`src/rtl/hpvi_ctrl.sv`:
```
// Parametrised priority vectored interrupt controller: edge/level capture, maskable
// fixed-priority arbitration, nested in-service tracking and an ack/EOI handshake.
module hpvi_ctrl #(
  parameter int                 numInts  = 8,
  parameter int                 idWidth  = 3,
  parameter int                 pcWidth  = 16,
  parameter int                 addrLen  = 2,
  parameter logic [numInts-1:0] edgeTrig = {numInts{1'b1}}
) (
  input  logic               clk,
  input  logic               rstN,
  input  logic [numInts-1:0] ints,
  input  logic [numInts-1:0] maskIn,
  input  logic               ldMask,
  input  logic               clrMask,
  input  logic               intDisable,
  input  logic [pcWidth-1:0] vecBase,
  input  logic               intAck,
  input  logic               intEoi,
  output logic               intPending,
  output logic [idWidth-1:0] intId,
  output logic [pcWidth-1:0] intAddr,
  output logic [numInts-1:0] inService
);

  logic [numInts-1:0] ints_q, ints_d;
  logic [numInts-1:0] pend_q, pend_d;
  logic [numInts-1:0] mask_q, mask_d;
  logic [numInts-1:0] in_service_q, in_service_d;
  logic               int_pending_q, int_pending_d;
  logic [idWidth-1:0] int_id_q, int_id_d;
  logic [pcWidth-1:0] int_addr_q, int_addr_d;

  logic [numInts-1:0] rise_s;
  logic [numInts-1:0] eligible_s;
  logic [numInts-1:0] ack_onehot_s;
  logic [numInts-1:0] eoi_onehot_s;
  logic [idWidth-1:0] win_s;
  logic [idWidth-1:0] top_s;
  logic               ack_accepted_s;
  logic               cand_s;

  // Index of the lowest set bit; the highest-priority channel wins the scan.
  function automatic logic [idWidth-1:0] lowest_index(input logic [numInts-1:0] v);
    logic [idWidth-1:0] idx;
    idx = {idWidth{1'b0}};
    for (int i = numInts - 1; i >= 0; i--) begin
      idx = v[i] ? idWidth'(i) : idx;
    end
    return idx;
  endfunction

  // Isolate the lowest set bit of a vector.
  function automatic logic [numInts-1:0] lowest_onehot(input logic [numInts-1:0] v);
    return v & (~v + numInts'(1));
  endfunction

  // Capture, arbitration and next-state computation for all registers.
  always_comb begin
    ints_d         = ints;
    rise_s         = ints & ~ints_q;
    ack_accepted_s = intAck & int_pending_q;

    if (ack_accepted_s) begin
      ack_onehot_s = numInts'(1) << int_id_q;
    end else begin
      ack_onehot_s = {numInts{1'b0}};
    end

    if (intEoi) begin
      eoi_onehot_s = lowest_onehot(in_service_q);
    end else begin
      eoi_onehot_s = {numInts{1'b0}};
    end

    // Edge channels latch until acked (a same-cycle edge re-arms them); level channels follow the line.
    pend_d = pend_q;
    for (int i = 0; i < numInts; i++) begin
      if (edgeTrig[i]) begin
        pend_d[i] = (pend_q[i] & ~ack_onehot_s[i]) | rise_s[i];
      end else begin
        pend_d[i] = ints[i];
      end
    end

    if (clrMask) begin
      mask_d = {numInts{1'b0}};
    end else if (ldMask) begin
      mask_d = maskIn;
    end else begin
      mask_d = mask_q;
    end

    eligible_s = pend_q & mask_q;
    win_s      = lowest_index(eligible_s);
    top_s      = lowest_index(in_service_q);
    cand_s     = (|eligible_s) &&
                 ((in_service_q == {numInts{1'b0}}) || (win_s < top_s));

    // EOI retires the pre-ack top entry; the acked channel is then added.
    in_service_d  = (in_service_q & ~eoi_onehot_s) | ack_onehot_s;
    int_pending_d = cand_s & ~intDisable & ~ack_accepted_s;

    if (cand_s) begin
      int_id_d   = win_s;
      int_addr_d = vecBase + (pcWidth'(win_s) << addrLen);
    end else begin
      int_id_d   = int_id_q;
      int_addr_d = int_addr_q;
    end
  end

  // State and output registers; async reset clears presentation without a clock.
  always_ff @(posedge clk or negedge rstN) begin
    if (!rstN) begin
      ints_q        <= {numInts{1'b0}};
      pend_q        <= {numInts{1'b0}};
      mask_q        <= {numInts{1'b0}};
      in_service_q  <= {numInts{1'b0}};
      int_pending_q <= 1'b0;
      int_id_q      <= {idWidth{1'b0}};
      int_addr_q    <= {pcWidth{1'b0}};
    end else begin
      ints_q        <= ints_d;
      pend_q        <= pend_d;
      mask_q        <= mask_d;
      in_service_q  <= in_service_d;
      int_pending_q <= int_pending_d;
      int_id_q      <= int_id_d;
      int_addr_q    <= int_addr_d;
    end
  end

  assign intPending = int_pending_q;
  assign intId      = int_id_q;
  assign intAddr    = int_addr_q;
  assign inService  = in_service_q;

endmodule

```
`config.mk`:
```
export PLATFORM = asap7
export DESIGN_NAME = hpvi_ctrl
export DESIGN_NICKNAME = d
export VERILOG_FILES = /design/src/rtl/hpvi_ctrl.sv
export SDC_FILE = /design/constraint.sdc
export NUM_CORES = 1
export LEC_CHECK = 0
export BUFFER_PORTS_ARGS = -buffer_cell BUFx4_ASAP7_75t_R
export CORE_MARGIN = 3
export CORE_UTILIZATION = 56
export CORNER = TC
export CTS_CLUSTER_DIAMETER = 50
export CTS_CLUSTER_SIZE = 20
export DETAILED_ROUTE_END_ITERATION = 10
export PLACE_DENSITY = 0.82
export REMOVE_ABC_BUFFERS = 1
export SYNTH_ARGS = -nofsm -noshare
export SYNTH_HDL_FRONTEND = slang
export SYNTH_SLANG_ARGS = --single-unit
```
`constraint.sdc`:
```
# times in ps, capacitances in fF
create_clock -name clk -period 373 [get_ports clk]
set_input_delay 37.3 -clock clk [delete_from_list [all_inputs] [get_ports clk]]
set_output_delay 37.3 -clock clk [all_outputs]
set_load 2 [all_outputs]
```
=== Word level (Yosys, flattened, before mapping) ===
Index checks and enable logic that the tools add are counted.

* Register bits: 52
* Input bits: 39

* Reductions and logical operators: 5
* Bitwise gates (word level): 37
* Shift operators: 1
* Add/subtract/negate cells: 2
* Order comparisons: 1
* Mux-type cells: 20

{| class="wikitable"
|+ Operator list
! kind !! count
|-
| $mux W3 || 16
|-
| $and A8 B8 Y8 || 4
|-
| $mux W8 || 4
|-
| $not A8 Y8 || 3
|-
| $add A16 B5 Y16 || 1
|-
| $and A1 B1 Y1 || 11
|-
| $not A1 Y1 || 10
|-
| $add A8 B1 Y8 const B || 1
|-
| $logic_not A8 Y1 || 1
|-
| $or A1 B1 Y1 || 8
|-
| $or A8 B8 Y8 || 1
|-
| $reduce_or A8 Y1 || 1
|-
| $shl A1 B3 Y8 const A || 1
|-
| $lt A3 B3 Y1 || 1
|-
| $reduce_bool A2 Y1 || 1
|-
| $logic_and A1 B1 Y1 || 1
|-
| $logic_or A1 B1 Y1 || 1
|}

=== Logic depth before layout (Yosys ltp) ===
Gate-level depths: netlist (run 1).

* Word-level depth: 14
* Depth in mapped cells: 10
* Depth with buffers taken out: 10

=== Worst setup path after synthesis (run 1) ===
Ideal clock, no wire load.

* Path type: register to register
* From: reg pend_q[2]
* To: reg int_addr_q[12] (netlist: intAddr[12])
* Arrival: 320.3 ps
* Stages on the path, launching flop included: 11
* Required time: 354.2 ps
* Slack: 34.0 ps
* Cells stage by stage: DFFASRHQNx1 OR2x2 OA211x2 AO22x2 AND2x2 FAx1 INVx1 MAJx2 AND3x1 XOR2x2 OA21x2

* Cells in the longest elaborated chain, start to end: 7

{| class="wikitable"
|+ RTL lines
! item !! line !! source
|-
| from (decl) || 27 || <nowiki>logic [numInts-1:0] pend_q, pend_d;</nowiki>
|-
| from (signal assigned) || 117 || <nowiki>pend_q <= {numInts{1'b0}};</nowiki>
|-
| from (signal assigned) || 125 || <nowiki>pend_q <= pend_d;</nowiki>
|-
| $and A8 B8 Y8 (*) || 94 || <nowiki>eligible_s = pend_q & mask_q;</nowiki>
|-
| branches (longest 6 deep; another with $add A16 B5 Y16) || - ||
|-
| to (signal assigned) || 122 || <nowiki>int_addr_q <= {pcWidth{1'b0}};</nowiki>
|-
| to (signal assigned) || 130 || <nowiki>int_addr_q <= int_addr_d;</nowiki>
|-
| to (decl) || 32 || <nowiki>logic [pcWidth-1:0] int_addr_q, int_addr_d;</nowiki>
|}

Mark *: on every way between the ends.
A chain may end at the register's enable or synchronous reset.

=== Worst setup path in the final report (run 1) ===
Ends and elaborated chain as after synthesis.

==> results of run 1 <==
[final cells by class]
| type | instances | area (um^2) | area share, % |
|---|---|---|---|
| Multi-Input combinational cell | 178 | 19.1 | 35.0 |
| Inverter | 47 | 2.06 | 3.75 |
| Tap cell | 62 | 1.81 | 3.30 |
| Timing Repair Buffer | 93 | 8.86 | 16.2 |
| Clock buffer | 5 | 0.365 | 0.666 |
| Clock inverter | 3 | 0.525 | 0.959 |
| Tie cell | 52 | 2.27 | 4.15 |
| Sequential cell | 52 | 19.7 | 36.0 |
[final timing paths]
path | start | endpoint
worst max-delay path | pend_q[2] | intAddr[12]
max in group asynchronous | rstN | intId[2]
worst min-delay path | rstN | intAddr[0]
worst max register to register | pend_q[2] | intAddr[12]
min in group clk | intAck | intPending
worst min register to register | ints_q[2] | pend_q[2]
[layer usage]
layer / GRT usage (%) / up-vias / wire length, um
M2: 10.2 / 1629 / 318
M4: 2.62 / 37 / 122
M1: - / 1184 / -
M6: 0 / 0 / 0
M5: 1.95 / 0 / 54
M7: 0 / - / 0
M3: 9.91 / 192 / 423
[flip-flops by register name, summed over array words and instances, names as in the netlist]
name        cells
inService       8
intAddr        16
intId           3
intPending      1
ints_q          8
mask_q          8
pend_q          8
[worst register-to-register path, delay by kind of cell, from the launching register on]
kind | cells | stage delay (ps)
AOI/OAI and AO/OA | 3 | 89
DFF | 1 | 82
and+or+nand+nor | 3 | 76
adders and majority gates | 2 | 55
xor gates and xnor gates | 1 | 33
buffers and inverters | 1 | 14
[repair_timing]
item	in CTS	in global routing
resized for setup	0	0
hold endpoints to repair	81	0
hold buffers	25	0
setup endpoints to repair	0	1
[through the flow]
stage / util (%) / worst slack (ps) / instance area (um^2) / power (mW) / TNS, ps
after floorplan: - / -48.8 / 43.2 / 0.520 / -780
after global placement: 71.8 / 28.3 / 51.9 / 0.634 / 0
after detailed placement: 71.8 / 24.2 / 51.9 / 0.638 / 0
after CTS: 75.6 / 11.7 / 54.6 / 0.719 / 0
after global routing: 75.7 / 3.02 / 54.7 / 0.752 / 0
final: 75.7 / 9.55 / 54.7 / 0.722 / 0
[logic make-up (layout without fill, tap and decap cells)]
kind of cell	after synthesis	after routing	synth area share, %
and+or+nand+nor	86	86	18.6
other	1	52	0.104
buffers and inverters	59	148	7.87
AOI/OAI and AO/OA	78	78	21.4
DFF	52	52	46.7
adders and majority gates	2	2	0.794
xor gates and xnor gates	12	12	4.56
[cells in the final DEF, fill, tap and decap left out]
cell type     count
BUFx2            30
OA22x2            3
INVx5             2
NAND2x1          36
NOR2x1            8
OR2x2             6
AOI21x1           2
BUFx4            67
AND5x1            2
FAx1              1
OA211x2           4
AO21x1            9
INVx1            47
AND4x1            4
BUFx10            1
AO32x1            3
OR3x1            10
DFFASRHQNx1      52
AOI22x1           1
AO22x1            8
XNOR2x2           1
AOI211x1          2
NOR3x1            2
AO22x2            1
AO221x1           1
MAJx2             1
AND2x2            4
XOR2x2           11
OAI21x1           4
NAND3x1           1
AND3x1           13
CKINVDCx5p33      1
OA31x2            2
TIEHIx1          52
OA21x2           35
OAI22x1           3
[where the power goes]
part           total, mW  internal [mW]  leakage (nW)  switching (mW)
Sequential         0.254          0.210          9.12          0.0441
Clock             0.0789         0.0198         0.739          0.0591
Combinational      0.390          0.206          29.2           0.183
Total              0.722          0.436          39.1           0.286
==> results.md, run 1 <==
- RSZ-0062 raised after global routing: no
- Crit-path slowest cell: DFFASRHQNx1
- Total number of H-tree levels: 2
- Top-count cell post-synth: DFFASRHQNx1
- Chip height: 14.7 um
- Vias per cell: 6.18
- WL/cell: 1.87 um
- Synth cell count leaders: 52 x DFFASRHQNx1, 47 x INVx1, 36 x NAND2x1
- Syn_area_per_cell: 0.146 um^2
- First drt pass iteration count: 2
- Routability congestion estimate: 0.505
- Post-synth top area share: 46.7%
- Crit. path cell count: 10
- Cell family with most CP delay: compound AO/OA/AOI/OAI gates
- Top-Level Pins: 67
- Clock tree root driver cell: BUFx2
- Crit share post-route: 97.4%
- Final Hold Fails: 0
- PD cells: 13200 nW/um^2
- CTS Sinks: 52
- Starting Density: 58.4%
- Synth cell types: 36
- FILL cells: 364
- Actual slew at the worst max-slew pin: 130 ps
- Nets: 469
- Worst skew pair latency: 62 ps
- Crit start category: register
- Status: finished, final reports clean
- Diode count: 0
- Final instance count without filler cells: 492
- Arrival time at the worst endpoint: 410 ps
- Buffers on Ports: 66
- Sequential-to-total area share from yosys stat: 46.7%
- Core Area: 72.3 um^2
- Worst R2R Setup Slack: 10 ps
- Largest net degree at the start of global routing: 53
- DP HPWL: 712 um
- Data required, critical path: 420 ps
- Rel. slew slack: 59.3%
- Cells after synthesis: 290
- Post-CTS setup buffer count: 0
- Skew final: 7.66 ps
- Routed WL: 918 um
- Gr usage total: 5.06%
- Area contributors post-synth: DFFASRHQNx1 47%, OA21x2 8.5%, NAND2x1 7.5%
- VDD IR-drop max: 0.00342 V
- Die footprint: 216 um^2
- Core Rows: 31
- Ordered cell list for the critical path: OR2x2 -> OA211x2 -> AO22x2 -> AND2x2 -> FAx1 -> INVx1 -> MAJx2 -> AND3x1 -> XOR2x2 -> OA21x2
- Grt total ovfl: 0
- Cell Area, Synth: 42.2 um^2
- ANT nets after route: 0
- Final min period: 363 ps
- Hold Slack: 1.51 ps
- First-pass GRT wire length: 1430 um
- DRC: 0
- CTS clock-pin slew for the worst setup and hold paths: 55 ps
- Main flop type after synthesis: DFFASRHQNx1
- Share of layout cells above drive strength 1: 39.3%
- Worst Hold Class: in2async
- Leak: 39.1 nW
- Crit Path Category: reg2reg
- Worst path max stage delay: 82 ps
- Inst Count DP: 458
- 1st-iter DRT viols: 50
- Via count: 3042
- Synth warn: 1
- Flip-flop and latch count after synthesis: 52
- Crit path max fanout: 5
- Buf/Inv on CP: 1
- CP Capture Type: register
- Worst R2R Path Depth: 10
- Setup Viol. Count Final: 0
- CTS max path bufs: 2
- Max cap viols: 0
- Max Slew Vio Count: 0
- TritonCTS Buffers: 5
- FMAX: 2.75 GHz
- Layout area overhead: 29.7%
- Vias in the first global route: 2863
- Die width: 14.7 um
- Asr flop ratio synth: 100%
- CTS tree: built
- Leading area contributor after synthesis: DFFASRHQNx1
Note: power is estimated with default switching activity, not from simulation.
==> inputs of run 2 (changes only) <==
- CORE_MARGIN: 3 -> 1
- SETUP_SLACK_MARGIN: default -> 15.0
==> run 2 against run 1 <==
Effect of this change: power shrank 0.38%; global-route usage rose by 3.5 points; register-to-register slack better by 12 ps; critical endpoint unchanged; largest cell class unchanged; worst hold slack gained 2.9 ps; sequential power about the same; wire length decreased by 14%.
==> results.md, run 2 (same netlist as run 1, synthesis figures left out) <==
- Crit Path Category: reg2reg
- Most common cell after layout, fill and taps aside: BUFx4
- 1st-iter DRT viols: 76
- Inst Count DP: 458
- Setup Viol. Count Final: 0
- Worst path max stage delay: 77 ps
- WL M2: 268 um
- FMAX: 2.85 GHz
- NetSw: 0.273 mW
- Internal power: 0.446 mW
- Layout area overhead: 30.0%
- Diode count: 0
- Vias in the first global route: 2917
- Crit-path slowest cell: DFFASRHQNx1
- WL/cell: 1.59 um
- First-pass GRT wire length: 1260 um
- Skew final: 6.69 ps
- Share of layout cells above drive strength 1: 39.7%
- Hold Slack: 4.42 ps
- Top-Level Pins: 67
- Cell family with most CP delay: compound AO/OA/AOI/OAI gates
- Worst skew pair latency: 57 ps
- Clock network power share: 10.5%
- Max Slew Vio Count: 0
- DR WL M3: 401 um
- Final instance count without filler cells: 495
- Ordered cell list for the critical path: OR2x2 -> AO32x1 -> AO22x2 -> AND2x2 -> FAx1 -> INVx1 -> MAJx2 -> AND3x1 -> XOR2x2 -> OA21x2
- CP Capture Type: register
- Crit start category: register
- Grt total ovfl: 0
- Routed WL: 788 um
- Core Rows: 31
- TritonCTS Buffers: 5
- Actual slew at the worst max-slew pin: 140 ps
- Max cap viols: 0
- Gr usage total: 8.52%
- Crit share post-route: 94.2%
- Crit path max fanout: 5
- Routability congestion estimate: 0.522
- Die footprint: 114 um^2
- Worst R2R Setup Slack: 22 ps
- CTS tree: built
- DP HPWL: 591 um
- Chip height: 10.7 um
- Clock tree root driver cell: BUFx2
- Reg power frac: 35.3%
- Largest net degree at the start of global routing: 53
- Largest register FFs: 16
- Vias per cell: 6.12
- Buf/Inv on CP: 1
- Leak: 39.9 nW
- Die width: 10.7 um
- Total number of H-tree levels: 2
- Logic pwr share: 54.2%
- ANT nets after route: 0
- Final min period: 351 ps
- FILL cells: 384
- Commonest cells after routing, fill and taps aside: 67 x BUFx4, 52 x DFFASRHQNx1, 52 x TIEHIx1
- Starting Density: 58.4%
- First drt pass iteration count: 4
- Rel. slew slack: 56.2%
- Worst Hold Class: in2reg
- Core Area: 72.3 um^2
- Final Hold Fails: 0
- CTS Sinks: 52
- CTS max path bufs: 2
- Nets: 473
- Arrival time at the worst endpoint: 393 ps
- PD cells: 13100 nW/um^2
- CTS clock-pin slew for the worst setup and hold paths: 44 ps
- VDD IR-drop max: 0.00436 V
- RSZ-0062 raised after global routing: yes
- Data required, critical path: 415 ps
- M4 WL: 81 um
- Via count: 3028
- Buffers on Ports: 66
- Status: finished, final reports clean
- DRC: 0
- Net Sw Frac: 38.0%
run 2: changes by cell type in the layout (fill, tap and decap cells not counted):
cell,delta
BUFx10,+1
BUFx3,+6
CKINVDCx5p33,-1
BUFx2,-1
INVx5,-2
run 2: worst reg2reg max path, delay by kind of cell (launching register included):
family          cells  stage delay (ps)
flops               1               77
xor+xnor            1               33
simple gates        3               73
fa+ha+maj           2               54
buf+inv             1               14
compound gates      3               86
run 2: area by class of cell:
cell class	count	area, um^2	area share, %
sequential	52	19.7	35.9
multi-input combinational	178	19.1	34.9
timing repair buffer	97	9.24	16.8
tie	52	2.27	4.14
inverter	47	2.06	3.75
tap	62	1.81	3.29
clock buffer	7	0.642	1.17
run 2: stage by stage:
stage	cell area (um^2)	utilization [%]	setup TNS, ps	worst slack (ps)	total power [mW]
finish	54.9	75.9	0	21.6	0.720
global route	54.9	75.9	0	12.7	0.748
CTS	54.2	75.0	0	16.4	0.708
detailed placement	51.9	71.7	0	23.6	0.629
global placement	51.9	71.7	0	27.9	0.624
floorplan	43.2	-	-780	-48.8	0.520
run 2: worst paths after layout:
kind                       depth (start not counted)        from            to
max in group asynchronous                          2        rstN  inService[7]
min in group asynchronous                          2        rstN    intAddr[0]
min                                                2  vecBase[0]    intAddr[0]
max                                               10   pend_q[6]   intAddr[12]
min reg2reg                                        1   ints_q[5]     pend_q[5]
max reg2reg                                       10   pend_q[6]   intAddr[12]
run 2: repair_timing:
action                     4_1_cts  5_1_grt
gates cloned                     0        1
resized for setup                0        2
hold buffers                    21        2
setup endpoints to repair        1       17
pin swaps                        0        1
setup buffers                    2        4
hold endpoints to repair        32        2
run 2: power groups by stage:
| stage | combinational, mW | sequential [mW] | clock [mW] |
|---|---|---|---|
| final | 0.390 | 0.254 | 0.0753 |
| after global routing | 0.410 | 0.257 | 0.0810 |
| after CTS | 0.378 | 0.254 | 0.0765 |
| after detailed placement | 0.370 | 0.260 | 0 |
| after global placement | 0.365 | 0.259 | 0 |
| after floorplan | 0.267 | 0.253 | 0 |
run 2: routing by layer:
metal / up-vias / part of all wire (%) / track usage (%)
M1: 1191 / - / -
M2: 1631 / 34 / 17.1
M3: 170 / 51 / 18.5
M4: 36 / 10 / 2.99
M5: 0 / 4.7 / 2.96
M6: 0 / 0 / 0
M7: - / 0 / 0
==> inputs of run 3 (changes only) <==
- HOLD_SLACK_MARGIN: default -> 6.0
==> run 3 against run 2 <==
Effect of this change: largest power group unchanged; critical path depth unchanged; die area stayed put; largest cell class unchanged; cell area increased by 0.27%; sequential cell count is the same; non-clock buffer count rose by 2; critical endpoint unchanged; worst setup slack gained 0.31 ps; clock power about the same; clock-buffer cell count unchanged; combinational power about the same; clock skew shrank 0.17 ps.
==> results.md, run 3 (same netlist as run 1, synthesis figures left out) <==
- CTS clock-pin slew for the worst setup and hold paths: 44 ps
- Final Hold Fails: 0
- Ordered cell list for the critical path: OR2x2 -> AO32x1 -> AO22x2 -> AND2x2 -> FAx1 -> INVx1 -> MAJx2 -> AND3x1 -> XOR2x2 -> OA21x2
- CTS max path bufs: 2
- Worst path max stage delay: 76 ps
- Pre-CTS WS: 23.6 ps
- Largest net degree at the start of global routing: 53
- RSZ-0062 raised after global routing: yes
- Die footprint: 114 um^2
- Crit path max fanout: 5
- Leak: 40.1 nW
- Status: finished, final reports clean
- Max cap viols: 0
- Worst skew pair latency: 57 ps
- Share of layout cells above drive strength 1: 40.0%
- Final instance count without filler cells: 497
- Routed WL: 789 um
- Actual slew at the worst max-slew pin: 140 ps
- Final min period: 351 ps
- Skew final: 6.52 ps
- Vias per cell: 6.12
- DR WL M3: 402 um
- First drt pass iteration count: 4
- Data required, critical path: 415 ps
- Crit-path slowest cell: DFFASRHQNx1
- CP Capture Type: register
- Starting Density: 58.4%
- Cell family with most CP delay: compound AO/OA/AOI/OAI gates
- FILL cells: 376
- Chip height: 10.7 um
- Core Area: 72.3 um^2
- M4 WL: 81 um
- DP HPWL: 591 um
- Post-route setup slack: 21.9 ps
- WL/cell: 1.59 um
- Rel. slew slack: 56.3%
- Clock tree root driver cell: BUFx2
- Core Rows: 31
- Inst Count DP: 458
- WL M2: 268 um
- Buffers on Ports: 66
- VDD IR-drop max: 0.00436 V
- Top routing layer used: M5
- Routability congestion estimate: 0.522
- Largest register FFs: 16
- Total number of H-tree levels: 2
- Gr usage total: 8.53%
- Crit share post-route: 94.1%
- Crit start category: register
- Die width: 10.7 um
- TritonCTS Buffers: 5
- Setup Viol. Count Final: 0
- CTS tree: built
- Most common cell after layout, fill and taps aside: BUFx4
- Max Slew Vio Count: 0
- 1st-iter DRT viols: 80
- PD cells: 13100 nW/um^2
- Layout area overhead: 30.3%
- FMAX: 2.85 GHz
- Via count: 3044
- Nets: 475
- Hold Slack: 8.56 ps
- CTS Sinks: 52
- ANT nets after route: 0
- Crit Path Category: reg2reg
- Vias in the first global route: 2937
- Worst Hold Class: in2async
- Buf/Inv on CP: 1
- Commonest cells after routing, fill and taps aside: 67 x BUFx4, 52 x DFFASRHQNx1, 52 x TIEHIx1
- Grt total ovfl: 0
- DRC: 0
- Arrival time at the worst endpoint: 393 ps
- Diode count: 0
- First-pass GRT wire length: 1260 um
- Top-Level Pins: 67
-- run 3: cell count changes in the layout (fill, tap and decap cells not counted), sizes merged --
cell | before | now
BUF | 104 | 106
-- run 3: layout make-up --
type	count	area [um^2]	share of cell area (%)
sequential	52	19.7	35.8
multi-input combinational	178	19.1	34.8
timing repair buffer	99	9.39	17.1
tie	52	2.27	4.13
inverter	47	2.06	3.74
tap	62	1.81	3.29
clock buffer	7	0.642	1.17
-- run 3: routing by layer --
metal	vias to the layer above	track usage, %
M7	-	0
M6	0	0
M5	0	2.96
M4	36	2.96
M3	169	18.5
M2	1644	17.1
M1	1195	-
-- run 3: final timing paths --
check | startpoint | slack (ps) | endpoint | depth (start not counted)
max in group asynchronous | rstN | 322 | inService[7] | 2
worst min register to register | ints_q[5] | 56 | pend_q[5] | 1
worst min-delay path | rstN | 9 | intAddr[0] | 2
min in group clk | intAck | 10 | intPending | 3
worst max register to register | pend_q[6] | 22 | intAddr[12] | 10
worst max-delay path | pend_q[6] | 22 | intAddr[12] | 10
-- run 3: through the flow --
stage / utilization [%] / cell area, um^2 / setup TNS, ps / power, mW
4_1_cts: 75.4 / 54.5 / 0 / 0.709
3_3_place_gp: 71.7 / 51.9 / 0 / 0.624
6_report: 76.1 / 55.0 / 0 / 0.720
2_1_floorplan: - / 43.2 / -780 / 0.520
5_1_grt: 76.1 / 55.0 / 0 / 0.749
3_5_place_dp: 71.7 / 51.9 / 0 / 0.629
-- run 3: what timing repair did --
item                                    in CTS  in global routing
hold endpoints to repair                    81                  0
resized for setup                            0                  2
setup buffers                                2                  4
endpoints found under the setup margin       1                 17
gates cloned                                 0                  1
hold buffers                                25                  0
pin swaps                                    0                  1
-- run 3: report_power, final --
part | internal [mW] | total [mW] | switching, mW
logic | 0.209 | 0.391 | 0.182
registers | 0.210 | 0.254 | 0.0440
clock network | 0.0276 | 0.0751 | 0.0475
total | 0.447 | 0.720 | 0.273
